<file path="src/rtl/alu_md_pkg.sv">
// Shared codes for the EX-stage ALU control and the mult/div sequencer:
// ALU control codes, funct/ALUop encodings, HI/LO select and FSM states.
package alu_md_pkg;

   localparam logic [3:0] ALU_AND  = 4'b0000;
   localparam logic [3:0] ALU_OR   = 4'b0001;
   localparam logic [3:0] ALU_ADD  = 4'b0010;
   localparam logic [3:0] ALU_MULT = 4'b0011;
   localparam logic [3:0] ALU_DIV  = 4'b0100;
   localparam logic [3:0] ALU_SLL  = 4'b0101;
   localparam logic [3:0] ALU_SUB  = 4'b0110;
   localparam logic [3:0] ALU_SLT  = 4'b0111;
   localparam logic [3:0] ALU_XOR  = 4'b1000;
   localparam logic [3:0] ALU_NOR  = 4'b1001;
   localparam logic [3:0] ALU_SLTU = 4'b1010;
   localparam logic [3:0] ALU_SRL  = 4'b1011;
   localparam logic [3:0] ALU_SRA  = 4'b1100;
   localparam logic [3:0] ALU_ADDU = 4'b1101;
   localparam logic [3:0] ALU_SUBU = 4'b1110;

   localparam logic [5:0] F_SLL   = 6'b000000;
   localparam logic [5:0] F_SRL   = 6'b000010;
   localparam logic [5:0] F_SRA   = 6'b000011;
   localparam logic [5:0] F_MFHI  = 6'b010000;
   localparam logic [5:0] F_MFLO  = 6'b010010;
   localparam logic [5:0] F_MULT  = 6'b011000;
   localparam logic [5:0] F_MULTU = 6'b011001;
   localparam logic [5:0] F_DIV   = 6'b011010;
   localparam logic [5:0] F_DIVU  = 6'b011011;
   localparam logic [5:0] F_ADD   = 6'b100000;
   localparam logic [5:0] F_ADDU  = 6'b100001;
   localparam logic [5:0] F_SUB   = 6'b100010;
   localparam logic [5:0] F_SUBU  = 6'b100011;
   localparam logic [5:0] F_AND   = 6'b100100;
   localparam logic [5:0] F_OR    = 6'b100101;
   localparam logic [5:0] F_XOR   = 6'b100110;
   localparam logic [5:0] F_NOR   = 6'b100111;
   localparam logic [5:0] F_SLT   = 6'b101010;
   localparam logic [5:0] F_SLTU  = 6'b101011;

   localparam logic [1:0] ALUOP_LDST = 2'b00;
   localparam logic [1:0] ALUOP_BR   = 2'b01;
   localparam logic [1:0] ALUOP_R    = 2'b10;
   localparam logic [1:0] ALUOP_RSV  = 2'b11;

   localparam logic [1:0] HILO_ALU = 2'b00;
   localparam logic [1:0] HILO_HI  = 2'b01;
   localparam logic [1:0] HILO_LO  = 2'b10;

   typedef enum logic [1:0] {IDLE, CALC, FIX} md_state_t;

   function automatic logic is_md_func(input logic [5:0] f);
      return f inside {F_MULT, F_MULTU, F_DIV, F_DIVU};
   endfunction

   function automatic logic is_hilo_func(input logic [5:0] f);
      return f inside {F_MFHI, F_MFLO};
   endfunction

endpackage

</file>
<file path="src/rtl/alu_md_control_if.sv">
// Pipeline-facing bundle of the ALU control / mult-div block.
// master = EX pipeline stage, slave = alu_md_control.
interface alu_md_control_if #(
   parameter int DATA_W = 32,
   parameter int CTRL_W = 4
);
   logic              valid_in;
   logic [1:0]        ALUop;
   logic [5:0]        func;
   logic [DATA_W-1:0] rs_val;
   logic [DATA_W-1:0] rt_val;
   logic [CTRL_W-1:0] ALU_Control;
   logic [1:0]        hilo_sel;
   logic              illegal_op;
   logic              stall;
   logic              busy;
   logic              md_done;
   logic [DATA_W-1:0] hi;
   logic [DATA_W-1:0] lo;

   modport master (
      output valid_in, ALUop, func, rs_val, rt_val,
      input  ALU_Control, hilo_sel, illegal_op, stall, busy, md_done, hi, lo
   );

   modport slave (
      input  valid_in, ALUop, func, rs_val, rt_val,
      output ALU_Control, hilo_sel, illegal_op, stall, busy, md_done, hi, lo
   );
endinterface

</file>
<file path="src/rtl/alu_md_control_core.sv">
// One radix-2 iteration per cycle on unsigned magnitudes: shift-add multiply
// or restoring shift-subtract divide, plus the iteration counter.
module md_iter_core #(
   parameter int DATA_W = 32,
   parameter int CNT_W  = 6
) (
   input  logic              clk,
   input  logic              rst,
   input  logic              i_load,
   input  logic              i_step,
   input  logic              i_is_div,
   input  logic [DATA_W-1:0] i_a,
   input  logic [DATA_W-1:0] i_b,
   output logic [DATA_W-1:0] o_acc,
   output logic [DATA_W-1:0] o_q,
   output logic [CNT_W-1:0]  o_cnt
);
   logic [DATA_W-1:0] r_acc;
   logic [DATA_W-1:0] r_q;
   logic [DATA_W-1:0] r_b;
   logic              r_is_div;
   logic [CNT_W-1:0]  r_cnt;

   logic [DATA_W:0]   w_sum;
   logic [DATA_W:0]   w_shift;
   logic [DATA_W+1:0] w_diff;

   // {r_acc,r_q} is the product (mult) or {remainder,quotient} (div).
   assign w_sum   = {1'b0, r_acc} + (r_q[0] ? {1'b0, r_b} : '0);
   assign w_shift = {r_acc, r_q[DATA_W-1]};
   assign w_diff  = {1'b0, w_shift} - {2'b00, r_b};

   always_ff @(posedge clk or posedge rst) begin
      if (rst) begin
         r_acc    <= '0;
         r_q      <= '0;
         r_b      <= '0;
         r_is_div <= 1'b0;
         r_cnt    <= '0;
      end else if (i_load) begin
         r_acc    <= '0;
         r_q      <= i_a;
         r_b      <= i_b;
         r_is_div <= i_is_div;
         r_cnt    <= CNT_W'(DATA_W);
      end else if (i_step) begin
         r_cnt <= r_cnt - CNT_W'(1);
         if (r_is_div) begin
            if (w_diff[DATA_W+1:DATA_W] == 2'b00) begin
               r_acc <= w_diff[DATA_W-1:0];
               r_q   <= {r_q[DATA_W-2:0], 1'b1};
            end else begin
               r_acc <= w_shift[DATA_W-1:0];
               r_q   <= {r_q[DATA_W-2:0], 1'b0};
            end
         end else begin
            r_acc <= w_sum[DATA_W:1];
            r_q   <= {w_sum[0], r_q[DATA_W-1:1]};
         end
      end
   end

   assign o_acc = r_acc;
   assign o_q   = r_q;
   assign o_cnt = r_cnt;
endmodule

</file>
<file path="src/rtl/alu_md_control.sv">
// EX-stage ALU control decode plus the HI/LO-owning mult/div sequencer
// (sign handling, FSM, stall generation).
module alu_md_control #(
   parameter int DATA_W = 32,
   parameter int CTRL_W = 4
) (
   input  logic            clk,
   input  logic            rst,
   alu_md_control_if.slave bus
);
   import alu_md_pkg::*;

   localparam int CNT_W = $clog2(DATA_W + 1);

   md_state_t         r_state;
   logic              r_busy, r_md_done, r_is_div, r_div0, r_neg_q, r_neg_r;
   logic [DATA_W-1:0] r_hi, r_lo, r_rs_raw;

   logic [3:0]          w_ctrl;
   logic [1:0]          w_sel;
   logic                w_illegal, w_rtype, w_md_op, w_hilo_rd, w_accept, w_step;
   logic                w_signed, w_is_div, w_a_neg, w_b_neg, w_div0;
   logic [DATA_W-1:0]   w_a_mag, w_b_mag, w_acc, w_q, w_quo, w_rem;
   logic [2*DATA_W-1:0] w_prod;
   logic [CNT_W-1:0]    w_cnt;

   always_comb begin
      w_ctrl    = ALU_AND;
      w_sel     = HILO_ALU;
      w_illegal = 1'b0;
      unique case (bus.ALUop)
         ALUOP_LDST: w_ctrl = ALU_ADD;
         ALUOP_BR:   w_ctrl = ALU_SUB;
         ALUOP_RSV:  w_ctrl = ALU_AND;
         ALUOP_R: begin
            case (bus.func)
               F_ADD:           w_ctrl = ALU_ADD;
               F_ADDU:          w_ctrl = ALU_ADDU;
               F_SUB:           w_ctrl = ALU_SUB;
               F_SUBU:          w_ctrl = ALU_SUBU;
               F_AND:           w_ctrl = ALU_AND;
               F_OR:            w_ctrl = ALU_OR;
               F_XOR:           w_ctrl = ALU_XOR;
               F_NOR:           w_ctrl = ALU_NOR;
               F_SLT:           w_ctrl = ALU_SLT;
               F_SLTU:          w_ctrl = ALU_SLTU;
               F_SLL:           w_ctrl = ALU_SLL;
               F_SRL:           w_ctrl = ALU_SRL;
               F_SRA:           w_ctrl = ALU_SRA;
               F_MULT, F_MULTU: w_ctrl = ALU_MULT;
               F_DIV, F_DIVU:   w_ctrl = ALU_DIV;
               F_MFHI:          w_sel  = HILO_HI;
               F_MFLO:          w_sel  = HILO_LO;
               default:         w_illegal = bus.valid_in;
            endcase
         end
         default: w_ctrl = ALU_AND;
      endcase
   end

   assign w_rtype   = (bus.ALUop == ALUOP_R);
   assign w_md_op   = bus.valid_in & w_rtype & is_md_func(bus.func);
   assign w_hilo_rd = bus.valid_in & w_rtype & is_hilo_func(bus.func);

   // Unsigned variants have funct bit 0 set; divides have funct bit 1 set.
   assign w_signed = ~bus.func[0];
   assign w_is_div = bus.func[1];
   assign w_a_neg  = w_signed & bus.rs_val[DATA_W-1];
   assign w_b_neg  = w_signed & bus.rt_val[DATA_W-1];
   assign w_a_mag  = w_a_neg ? -bus.rs_val : bus.rs_val;
   assign w_b_mag  = w_b_neg ? -bus.rt_val : bus.rt_val;
   assign w_div0   = w_is_div & (bus.rt_val == '0);

   // FIX is the last busy cycle, so a waiting md_op is taken on the FIX edge.
   assign w_accept = w_md_op & ((r_state == IDLE) | (r_state == FIX));
   assign w_step   = (r_state == CALC);

   md_iter_core #(.DATA_W(DATA_W), .CNT_W(CNT_W)) u_core (
      .clk      (clk),
      .rst      (rst),
      .i_load   (w_accept),
      .i_step   (w_step),
      .i_is_div (w_is_div),
      .i_a      (w_a_mag),
      .i_b      (w_b_mag),
      .o_acc    (w_acc),
      .o_q      (w_q),
      .o_cnt    (w_cnt)
   );

   assign w_prod = r_neg_q ? -{w_acc, w_q} : {w_acc, w_q};
   assign w_quo  = r_neg_q ? -w_q : w_q;
   assign w_rem  = r_neg_r ? -w_acc : w_acc;

   always_ff @(posedge clk or posedge rst) begin
      if (rst) begin
         r_state   <= IDLE;
         r_busy    <= 1'b0;
         r_md_done <= 1'b0;
         r_is_div  <= 1'b0;
         r_div0    <= 1'b0;
         r_neg_q   <= 1'b0;
         r_neg_r   <= 1'b0;
         r_hi      <= '0;
         r_lo      <= '0;
         r_rs_raw  <= '0;
      end else begin
         r_md_done <= 1'b0;
         unique case (r_state)
            IDLE: begin
            end
            CALC: if (w_cnt == CNT_W'(1)) r_state <= FIX;
            FIX: begin
               r_md_done <= 1'b1;
               r_state   <= IDLE;
               r_busy    <= 1'b0;
               if (r_div0) begin
                  r_hi <= r_rs_raw;
                  r_lo <= '1;
               end else if (r_is_div) begin
                  r_hi <= w_rem;
                  r_lo <= w_quo;
               end else begin
                  {r_hi, r_lo} <= w_prod;
               end
            end
            default: r_state <= IDLE;
         endcase
         // Placed after the case so an accept overrides FIX's return to IDLE.
         if (w_accept) begin
            r_state  <= w_div0 ? FIX : CALC;
            r_busy   <= 1'b1;
            r_is_div <= w_is_div;
            r_div0   <= w_div0;
            r_neg_q  <= w_a_neg ^ w_b_neg;
            r_neg_r  <= w_a_neg;
            r_rs_raw <= bus.rs_val;
         end
      end
   end

   assign bus.ALU_Control = CTRL_W'(w_ctrl);
   assign bus.hilo_sel    = w_sel;
   assign bus.illegal_op  = w_illegal;
   assign bus.stall       = r_busy & (w_hilo_rd | (w_md_op & (r_state != FIX)));
   assign bus.busy        = r_busy;
   assign bus.md_done     = r_md_done;
   assign bus.hi          = r_hi;
   assign bus.lo          = r_lo;
endmodule

</file>
<file path="src/flat_wrapper.sv">
// flat-port wrapper written by rule: the top's interface ports become plain ports
module alu_md_control_flat import alu_md_pkg::*;
#(
   parameter int DATA_W = 32,
   parameter int CTRL_W = 4
)
  (clk, rst, bus_valid_in, bus_ALUop, bus_func, bus_rs_val, bus_rt_val, bus_ALU_Control, bus_hilo_sel, bus_illegal_op, bus_stall, bus_busy, bus_md_done, bus_hi, bus_lo);
  alu_md_control_if #(.DATA_W(DATA_W), .CTRL_W(CTRL_W)) bus_i ();
  input  logic clk;
  input  logic rst;
  input wire logic [$bits(bus_i.valid_in)-1:0] bus_valid_in;
  input wire logic [$bits(bus_i.ALUop)-1:0] bus_ALUop;
  input wire logic [$bits(bus_i.func)-1:0] bus_func;
  input wire logic [$bits(bus_i.rs_val)-1:0] bus_rs_val;
  input wire logic [$bits(bus_i.rt_val)-1:0] bus_rt_val;
  output wire logic [$bits(bus_i.ALU_Control)-1:0] bus_ALU_Control;
  output wire logic [$bits(bus_i.hilo_sel)-1:0] bus_hilo_sel;
  output wire logic [$bits(bus_i.illegal_op)-1:0] bus_illegal_op;
  output wire logic [$bits(bus_i.stall)-1:0] bus_stall;
  output wire logic [$bits(bus_i.busy)-1:0] bus_busy;
  output wire logic [$bits(bus_i.md_done)-1:0] bus_md_done;
  output wire logic [$bits(bus_i.hi)-1:0] bus_hi;
  output wire logic [$bits(bus_i.lo)-1:0] bus_lo;
  assign bus_i.valid_in = bus_valid_in;
  assign bus_i.ALUop = bus_ALUop;
  assign bus_i.func = bus_func;
  assign bus_i.rs_val = bus_rs_val;
  assign bus_i.rt_val = bus_rt_val;
  assign bus_ALU_Control = bus_i.ALU_Control;
  assign bus_hilo_sel = bus_i.hilo_sel;
  assign bus_illegal_op = bus_i.illegal_op;
  assign bus_stall = bus_i.stall;
  assign bus_busy = bus_i.busy;
  assign bus_md_done = bus_i.md_done;
  assign bus_hi = bus_i.hi;
  assign bus_lo = bus_i.lo;
  alu_md_control #(.DATA_W(DATA_W), .CTRL_W(CTRL_W)) u_core (.clk(clk), .rst(rst), .bus(bus_i));
endmodule
</file>
<file path="config.mk">
export PLATFORM = ihp-sg13g2
export DESIGN_NAME = alu_md_control_flat
export DESIGN_NICKNAME = d
export VERILOG_FILES = /design/src/rtl/alu_md_pkg.sv /design/src/rtl/alu_md_control_if.sv /design/src/rtl/alu_md_control_core.sv /design/src/rtl/alu_md_control.sv /design/src/flat_wrapper.sv
export SDC_FILE = /design/constraint.sdc
export NUM_CORES = 1
export LEC_CHECK = 0
export BUFFER_PORTS_ARGS = -buffer_cell sg13g2_buf_4
export CAP_MARGIN = 40
export CORE_ASPECT_RATIO = 1.1
export CORE_MARGIN = 24
export CORE_UTILIZATION = 55
export DETAILED_ROUTE_END_ITERATION = 7
export PLACE_DENSITY = 0.79
export SETUP_SLACK_MARGIN = 0.4
export SYNTH_ARGS = -nofsm -noshare
export SYNTH_HDL_FRONTEND = slang
export SYNTH_SLANG_ARGS = --single-unit
</file>
<file path="constraint.sdc">
create_clock -name clk -period 4.9 [get_ports clk]
set_input_delay 0 -clock clk [delete_from_list [all_inputs] [get_ports clk]]
set_output_delay 0 -clock clk [all_outputs]
set_load 0.005 [all_outputs]
</file>
==> results of run 1 <==
## worst register-to-register path: stages (launching register included)
cell and delay [ns]:
dfrbpq_1 0.24, nor2b_1 0.20, o21ai_1 0.12, nor4_1 0.30, nor4_1 0.10, a221oi_1 0.44
o21ai_1 0.16, a221oi_1 0.36, a221oi_1 0.17, nand3b_1 0.49, buf_2 0.25, buf_4 0.12
nor4_1 0.19, xnor2_1 0.13, o21ai_1 0.07
## timing repair
action / 4_1_cts / 5_1_grt
hold endpoints to repair: 97 / 0
setup endpoints to repair: 0 / 0
hold buffers: 70 / 0
## per-layer routing
| metal | up-vias | part of all wire [%] | track usage, % |
|---|---|---|---|
| Metal5 | - | 0.075 | 0 |
| Metal4 | 11 | 8.7 | 1.17 |
| Metal3 | 940 | 41 | 17.2 |
| Metal2 | 8090 | 50 | 30.7 |
| Metal1 | 8424 | - | - |
## state kept, by name, indices dropped and copies added, names as in the netlist, 2 cells and up
register,flops
u_core.bus.hi,32
u_core.bus.lo,32
u_core.r_rs_raw,32
u_core.r_state,2
u_core.u_core.o_acc,32
u_core.u_core.o_cnt,6
u_core.u_core.o_q,32
u_core.u_core.r_b,32
## where the power goes
group	switching, µW	internal (µW)	total (µW)
logic	1770	1180	2960
registers	273	2690	2960
clock network	518	901	1420
total	2560	4770	7340
## worst paths after layout
path                                      start                      to  slack (ns)  cells past startpoint
min in group asynchronous                   rst        u_core.bus.lo[7]        0.05                      2
max in group asynchronous                   rst       u_core.bus.hi[13]        3.54                      8
min reg2reg                 u_core.r_rs_raw[11]     u_core.r_rs_raw[11]        0.29                      2
min                                 bus_func[3]         u_core.r_is_div        0.04                      3
max reg2reg                u_core.u_core.r_b[8]  u_core.u_core.o_acc[6]        1.44                     14
max                        u_core.u_core.r_b[8]  u_core.u_core.o_acc[6]        1.44                     14
## kinds of logic after synthesis
family,after synthesis
buffers and inverters,428
multiplexers,45
XOR/XNOR,221
AND/OR/NAND/NOR,854
AO/OA/AOI/OAI,601
flip-flops,206
## cells in the final DEF, fill, tap and decap left out, types with 23 or more instances in the layout
cell           Yosys  layout
o21ai_1          306     306
dlygate4sd3_1      0      70
and2_1            27      27
nor3_1            78      78
buf_4             11     149
dfrbpq_1         206     206
nand3_1           58      58
nand2_1          252     252
inv_1            128     128
xor2_1            56      56
a221oi_1          26      26
nor4_1            34      34
xnor2_1          165     165
nand2b_1          95      95
a21oi_1          135     135
buf_1            245     230
nor2b_1           58      58
mux2_1            45      45
a21o_1            32      32
buf_16             0      28
nor2_1           144     144
a22oi_1          102     102
or2_1             23      23
## per-stage QoR
| stage | setup WS (ns) | util (%) | power [µW] | hold slack, ns | instances |
|---|---|---|---|---|---|
| floorplan | 1.20 | - | 5210 | 0.0818 | 2355 |
| finish | 1.44 | 63.7 | 7340 | 0.0364 | 2540 |
| CTS | 1.48 | 63.7 | 7270 | 0.0171 | 2540 |
| global route | 1.17 | 63.7 | 7700 | 0.0432 | 2540 |
| global placement | 1.60 | 59.0 | 5710 | 0.169 | 2436 |
| detailed placement | 1.46 | 59.0 | 5810 | 0.173 | 2436 |
## cell type report
class,count,area (µm²)
inverters,128,697
flip-flops and latches,206,10100
multi-input cells,1721,17400
repair buffers,451,4990
clock buffers,33,1390
fillers,2768,19700
clock inverters,1,7.26
==> results.yml, run 1 <==
final_layout:
  fin_nets: 2614
  diodes: 0
  drive_above_1_share_pct: 7.60
  final_area_mm2: 0.0345
  area_growth_pct: 13.2
clocking:
  clk_pin_slew_ns: 0.03
  cts_buffer_depth: 3
  h-tree-depth: 2
  cts_buffers: 31
  clock-root-buffer: "buf_8"
  cts_tree: "done"
  cts_sinks: 206
  cts-resized-gates: 0
  insertion_delay_ns: 0.31
  cts_setup_buffers: 0
drt:
  drt_iter0_markers: 1454
  wl_per_cell_um: 29.3
  wl_metal3_um: 30400
  drt_first_pass_iters: 5
  route.vias.total: 17500
  routedLengthmetal2_um: 37300
  metal4_length_um: 6500
  vias_per_cell: 6.88
  ant_nets: 0
  drc: 0
  wirelength_um: 74300
synth:
  synth-simple-area-share_pct: 24.4
  synth_cells: 2355
  ys_types: 32
  yosys.area.top_type: "dfrbpq_1"
  synth_area_leaders: "dfrbpq_1 33%, o21ai_1 9.1%, xnor2_1 7.8%, nand2_1 6.0%, buf_1 5.8%"
  yosysMostFrequentCell: "o21ai_1"
  synth_comb_area_leader: "simple AND/OR/NAND/NOR gates"
  synth_ff_type: "dfrbpq_1"
  synth_mux_area_share_pct: 2.68
  synth-xor-area-share_pct: 10.5
  synth_top_area_share_pct: 33.1
  avgSynthCellArea_um2: 13.0
  ys_seq_area_share_pct: 33.1
  syn_area_mm2: 0.0305
  synth-compound-area-share_pct: 19.3
  yosysWarnings: 1
  syn-num-nets: 2430
  yosys-top-cells-count: "306 x o21ai_1, 252 x nand2_1, 245 x buf_1"
  ys_ff_latch: 206
floorplanning:
  core_area_mm2: 0.0542
  die_area_mm2: 0.0804
  start_util_pct: 56.3
  fp.dieW_um: 273
  io_pins: 149
  die_y_um: 295
  fp-row-count: 64
  taps: 0
sta:
  period_share_pct: 70.7
  relSlewSlack_pct: 65.5
  rsz0062_at_grt: "false"
  hold_viol_final: 0
  period_minus_slack_ns: 3.46
  fanout_violations: 0
  tns_ns: 0
  worstMarginPinSlew_ns: 0.865
  setup-violations-final: 0
  clock_skew_ns: 0.00777
  fmaxAchievable_ghz: 0.289
  maxSlewViolCount: 0
setup_path:
  arrival_ns: 3.65
  cp_max_fo: 8
  path_class: "flip-flop to flip-flop"
  path_cells: "nor2b_1, o21ai_1, nor4_1, nor4_1, a221oi_1, o21ai_1, a221oi_1, a221oi_1, nand3b_1, buf_2, buf_4, nor4_1, xnor2_1, o21ai_1"
  start_kind: "flip-flop"
  slowest_stage: "nand3b_1"
  critPathBufInv: 2
  crit_family: "compound AO/OA/AOI/OAI gates"
  slowest_delay_ns: 0.49
  end_kind: "flip-flop"
  cp.required_ns: 5.08
run_status:
  status: "finished, final reports clean"
pwr:
  ir_drop_uv: 6790
  powerDensity_mw_per_mm2: 212
  p_leak_uw: 1.45
global_route:
  antenna_found_initial: 0
  grt_pass1_vias: 16600
  grt_pass1_wl_um: 114000
  grt_max_degree: 9
  grt.overflow.total: 0
  grt_usage_pct: 11.9
placed_design:
  gp_congestion: 0.533
  io_buffers: 148
  postPlaceCellArea_mm2: 0.0320
  dp_hpwl_um: 58600
min_path:
  hp-class: "primary input to flip-flop"
run:
  drv_cap: 0
Power figures use the tool's default switching activity.
==> inputs of run 2 (changes only) <==
Settings changed: ABC_AREA from default to 1, PLACE_DENSITY 0.79 to 0.83.
Clock period 4.9 ns to 3.13 ns, I/O delays scaled along.
==> run 2 against run 1 <==
Compared with the run above:
- the run now ends with setup timing unresolved
- register-to-register slack worse by 2.1 ns
- critical path depth up 33
- flip-flop and latch count unchanged
- die area down 7.6%
- largest cell class unchanged
- highest routed layer unchanged
==> results.yml, run 2 <==
drt:
  drc: 0
  ant_nets: 0
  wirelength_um: 87800
  wl_per_cell_um: 28.9
  drt_first_pass_iters: 5
  drt_iter0_markers: 2059
  route.vias.total: 20100
  vias_per_cell: 6.61
sta:
  period_minus_slack_ns: 3.78
  tns_ns: -23.64
  maxSlewViolCount: 0
  rsz0062_at_grt: "true"
  relSlewSlack_pct: 80.9
  hold_viol_final: 0
  fmaxAchievable_ghz: 0.264
  fanout_violations: 0
  period_share_pct: 121
  setup-violations-final: 75
  setup_slack_ns: -0.654
  clock_skew_ns: 0.0155
  worstMarginPinSlew_ns: 0.480
placed_design:
  io_buffers: 148
  postPlaceCellArea_mm2: 0.0309
  dp.cells: 2563
  dp_hpwl_um: 54900
  gp_congestion: 0.569
  pre_cts_ws_ns: -0.205
synth:
  synth-simple-area-share_pct: 30.0
  syn-num-nets: 2345
  synth-compound-area-share_pct: 16.0
  ys_seq_area_share_pct: 36.4
  syn_area_mm2: 0.0278
  synth_cells: 2270
  synth_top_area_share_pct: 36.4
  synth_ff_type: "dfrbpq_1"
  avgSynthCellArea_um2: 12.2
  synth-xor-area-share_pct: 6.33
  yosysMostFrequentCell: "nand2_1"
  synth_comb_area_leader: "simple AND/OR/NAND/NOR gates"
  yosysWarnings: 1
  yosys.area.top_type: "dfrbpq_1"
  ys_ff_latch: 206
  ys_types: 35
  synth_mux_area_share_pct: 0.0654
  yosys-top-cells-count: "391 x nand2_1, 286 x inv_1, 245 x nor2_1"
  synth_area_leaders: "dfrbpq_1 36%, nand2_1 10%, nor2_1 6.4%, o21ai_1 6.2%, a21oi_1 5.7%"
run:
  drv_cap: 0
global_route:
  antenna_found_initial: 0
  grt_pass1_vias: 17600
  gr-usage-metal2_pct: 36.0
  grt_max_degree: 9
  use_metal3_pct: 18.3
  metal4_usage_pct: 2.93
  grt.overflow.total: 0
  busiest_layer: "Metal2"
  grt_pass1_wl_um: 122000
  grt_usage_pct: 13.8
setup_path:
  end_kind: "flip-flop"
  path_common_cell: "buf_1"
  cp.required_ns: 3.31
  cp_max_fo: 2
  path_class: "flip-flop to flip-flop"
  arrival_ns: 3.96
  start_kind: "flip-flop"
  slowest_stage: "dfrbpq_2"
  slowest_delay_ns: 0.18
clocking:
  insertion_delay_ns: 0.31
  cts_buffer_depth: 3
  clock-root-buffer: "buf_8"
  cts_tree: "done"
  h-tree-depth: 2
  cts_buffers: 31
  clk_pin_slew_ns: 0.03
  cts_sinks: 206
final_layout:
  mostFrequentLayoutCells: "574 x buf_1, 343 x nand2_1, 258 x inv_1"
  final_area_mm2: 0.0373
  final-instance-count-excl-fill: 3036
  utilization_pct: 75.6
  fin_nets: 3110
  area_growth_pct: 34.4
  nFillCells: 2031
  drive_above_1_share_pct: 16.7
  diodes: 0
  multi_input_area_mm2: 0.0151
  final_common_cell: "buf_1"
  seqCellArea_mm2: 0.0101
pwr:
  powerDensity_mw_per_mm2: 348
  ir_drop_uv: 6360
  p_leak_uw: 1.08
floorplanning:
  taps: 0
  die_y_um: 284
  fp-row-count: 61
  start_util_pct: 56.2
  io_pins: 149
  fp.dieW_um: 262
  die_area_mm2: 0.0744
  core_area_mm2: 0.0494
min_path:
  hp-class: "primary input to flip-flop"
run_status:
  violations: "setup timing"
  status: "finished, violations left"
==> run 2: cell count changes in the layout (fill, tap and decap cells not counted), sizes merged, moves of 62 or more <==
cell	before	now
nand2b	96	26
nand3	58	158
inv	129	300
nor2	144	275
buf	414	863
xnor2	165	103
nand2	252	411
o21ai	306	190
==> run 2: kinds of logic (layout without fill, tap and decap cells) <==
family                 count (synthesis)  count (layout)
XOR/XNOR                             121             121
buffers and inverters                467            1233
AND/OR/NAND/NOR                     1018            1018
flip-flops                           206             206
multiplexers                           1               1
AO/OA/AOI/OAI                        457             457
==> run 2: layout make-up <==
type,count,share of cell area (%)
Inverter,299,4.69
Timing Repair Buffer,900,24.2
Sequential cell,206,27.1
Clock inverter,1,0.0195
Clock buffer,33,3.72
Multi-Input combinational cell,1597,40.4
==> run 2: final timing paths <==
check / startpoint / endpoint / slack [ns] / cells after the start
hold / removal: bus_rt_val[5] / u_core.u_core.r_b[6] / 0.03 / 4
min in group asynchronous: rst / u_core.u_core.o_acc[23] / 0.35 / 3
setup / recovery: u_core.u_core.o_q[1] / u_core.bus.lo[11] / -0.65 / 47
max in group asynchronous: rst / u_core.bus.lo[7] / 1.77 / 7
hold reg to reg: u_core.bus.hi[28] / u_core.bus.hi[28] / 0.30 / 2
setup reg to reg: u_core.u_core.o_q[1] / u_core.bus.lo[11] / -0.65 / 47
==> run 2: power by group <==
group	switching, µW	internal [µW]
Sequential	478	4390
Combinational	3270	2630
Clock	822	1410
Total	4570	8430
==> run 2: routing by layer <==
layer | up-vias | routed length (µm) | share of wire (%)
Metal5 | - | 176 | 0.20
Metal4 | 47 | 15300 | 17
Metal3 | 1899 | 31700 | 36
Metal2 | 9101 | 40700 | 46
Metal1 | 9007 | - | -
==> run 2: timing repair <==
item,CTS,global route
setup buffers,250,119
hold buffers,70,1
setup endpoints to repair,73,94
hold endpoints to repair,99,2
pin swaps,49,85
gates resized for setup,114,147
==> run 2: per-stage QoR <==
step | power [µW] | hold slack (ns)
after floorplan | 7660 | 0.0566
after global placement | 8760 | 0.188
after detailed placement | 8920 | 0.197
after CTS | 12000 | 0.00613
after global routing | 13500 | 0.0293
final | 13000 | 0.0264
==> run 2: worst max-delay path: cells and delay by family (launching register included) <==
family	cells	cell delay (ns)
XOR/XNOR	1	0.11
AO/OA/AOI/OAI	1	0.08
buffers and inverters	36	2.50
flip-flops	1	0.18
AND/OR/NAND/NOR	9	0.75
==> inputs of run 3 (changes only) <==
Settings changed: CORE_UTILIZATION 55 to 40, PLACE_DENSITY 0.83 to 0.64, SYNTH_HIERARCHICAL from default to 1.
==> run 3 against run 2 <==
Compared with the run above:
- the flow still finishes with violations (setup timing)
- largest cell class unchanged
- combinational power up 4.7%
- sequential share of layout area rose by 0.28 points
- flip-flop and latch count up 1
- highest routed layer unchanged
- largest power group unchanged
==> results.yml, run 3 <==
setup_path:
  slowest_delay_ns: 0.20
  slowest_stage: "dfrbpq_2"
  cp_max_fo: 3
  end_kind: "flip-flop"
  arrival_ns: 4.07
  cp.required_ns: 3.31
  crit_family: "buffers and inverters"
  path_class: "flip-flop to flip-flop"
  critPathBufInv: 31
  start_kind: "flip-flop"
  path_common_cell: "buf_1"
sta:
  period_minus_slack_ns: 3.89
  setup-violations-final: 33
  worstMarginPinSlew_ns: 0.453
  clock_skew_ns: 0.0133
  setup_slack_ns: -0.762
  rsz0062_at_grt: "true"
  fanout_violations: 0
  fmaxAchievable_ghz: 0.257
  relSlewSlack_pct: 82.0
  hold_viol_final: 0
  period_share_pct: 124
  maxSlewViolCount: 0
global_route:
  grt_pass1_wl_um: 115000
  antenna_found_initial: 0
  grt_usage_pct: 9.86
  grt_pass1_vias: 17400
  grt.overflow.total: 0
  grt_max_degree: 9
run_status:
  violations: "setup timing"
  status: "finished, violations left"
min_path:
  hp-class: "primary input to asynchronous set/reset pin"
pwr:
  total_power_uw: 13600
  powerDensity_mw_per_mm2: 367
  p_leak_uw: 2.22
  ir_drop_uv: 20000
drt:
  wl_metal3_um: 32300
  routedLengthmetal2_um: 38100
  drt_iter0_markers: 1359
  wl_per_cell_um: 25.9
  drc: 0
  ant_nets: 0
  vias_per_cell: 6.07
  metal4_length_um: 7280
  route.vias.total: 18200
  wirelength_um: 77700
  drt_first_pass_iters: 5
placed_design:
  io_buffers: 148
  postPlaceCellArea_mm2: 0.0312
  pre_cts_ws_ns: -0.241
  gp_congestion: 0.522
  dp_hpwl_um: 55600
  dp.cells: 2541
synth:
  avgSynthCellArea_um2: 12.7
  synth_area_leaders: "dfrbpq_1 36%, nand2_1 11%, o21ai_1 8.5%, xnor2_1 5.8%, a21oi_1 4.6%"
  ys_seq_area_share_pct: 36.3
  syn_area_mm2: 0.0279
  yosysMostFrequentCell: "nand2_1"
  syn-num-nets: 2274
  ys_types: 36
  yosysWarnings: 5
  synth_ff_type: "dfrbpq_1"
  synth_top_area_share_pct: 36.3
  yosys.area.top_type: "dfrbpq_1"
  synth_cells: 2199
  ys_ff_latch: 207
  yosys-top-cells-count: "408 x nand2_1, 261 x o21ai_1, 231 x inv_1"
clocking:
  cts_sinks: 207
  cts_buffers: 31
  clk_pin_slew_ns: 0.03
  clock-root-buffer: "buf_8"
  h-tree-depth: 2
  cts_tree: "done"
  insertion_delay_ns: 0.32
  cts_buffer_depth: 3
final_layout:
  mostFrequentLayoutCells: "544 x buf_1, 368 x nand2_1, 261 x o21ai_1"
  fin_nets: 3069
  area_growth_pct: 32.9
  final_common_cell: "buf_1"
  final_area_mm2: 0.0371
  final-instance-count-excl-fill: 2995
  drive_above_1_share_pct: 17.1
  diodes: 0
floorplanning:
  fp-row-count: 72
  taps: 0
  die_area_mm2: 0.0975
  start_util_pct: 40.8
  die_y_um: 325
  io_pins: 149
  fp.dieW_um: 300
  core_area_mm2: 0.0685
run:
  drv_cap: 0
run 3: changes by cell type after synthesis, moves of 16 or more:
cell	change
a21oi_1	-30
o21ai_1	+71
nand2_1	+17
nor2_1	-84
buf_8	+17
nand3_1	-35
buf_1	-60
inv_1	-55
a22oi_1	+45
inv_2	+16
a221oi_1	-24
nand2_2	+62
buf_2	-18
run 3: layer usage:
layer   vias to the layer above  global-route usage (%)  part of all wire [%]
Metal5                        -                       0                 0.063
Metal4                       16                    1.11                   9.4
Metal3                      958                    15.1                    42
Metal2                     8257                    24.1                    49
Metal1                     8937                       -                     -
run 3: final cells by class:
type,instances,area (µm²)
multi-input cells,1619,15300
fillers,3855,31300
repair buffers,869,8720
flip-flops and latches,207,10200
clock buffers,33,1390
clock inverters,1,5.44
inverters,266,1590
run 3: metrics by stage:
stage               hold WS, ns  setup TNS [ns]  util [%]
floorplan                0.0307               0         -
global placement          0.198           -1.52      45.6
detailed placement        0.197           -4.09      45.6
CTS                      0.0166           -3.22      52.8
global route             0.0307          -26.01      54.2
finish                   0.0482          -18.02      54.2
run 3: final timing paths:
check	startpoint	end	slack [ns]	cells after the start
worst max-delay path	u_core/u_core/o_acc[0]	u_core/u_core/o_acc[12]	-0.76	50
worst min-delay path	rst	u_core/bus.lo[2]	0.05	2
worst max register to register	u_core/u_core/o_acc[0]	u_core/u_core/o_acc[12]	-0.76	50
worst min register to register	u_core/bus.hi[9]	u_core/bus.hi[9]	0.29	2
max in group asynchronous	rst	u_core/r_state[1]	2.24	5
min in group clk	bus_rt_val[1]	u_core/u_core/r_b[2]	0.06	5
run 3: logic make-up after synthesis:
kind of cell,after synthesis,synth area share [%]
mux,9,0.585
compound gates,506,17.2
simple gates,970,28.9
xor+xnor,134,6.97
buf+inv,373,10.0
flops,207,36.3
run 3: what timing repair did:
item                                    in CTS  in global routing
hold buffers                                67                  0
pin swaps                                   25                 43
setup buffers                              315                 38
hold endpoints to repair                    81                  0
endpoints found under the setup margin      36                 57
gates resized for setup                     33                152
run 3: power by group:
group	internal [µW]	switching [µW]
clock network	1410	800
registers	4680	537
logic	2720	3450
run 3: worst reg2reg max path, delay by kind of cell (launching register included):
kind	cells	stage delay, ns
buffers and inverters	31	2.13
AND/OR/NAND/NOR	15	1.19
AO/OA/AOI/OAI	4	0.21
flip-flops	1	0.20
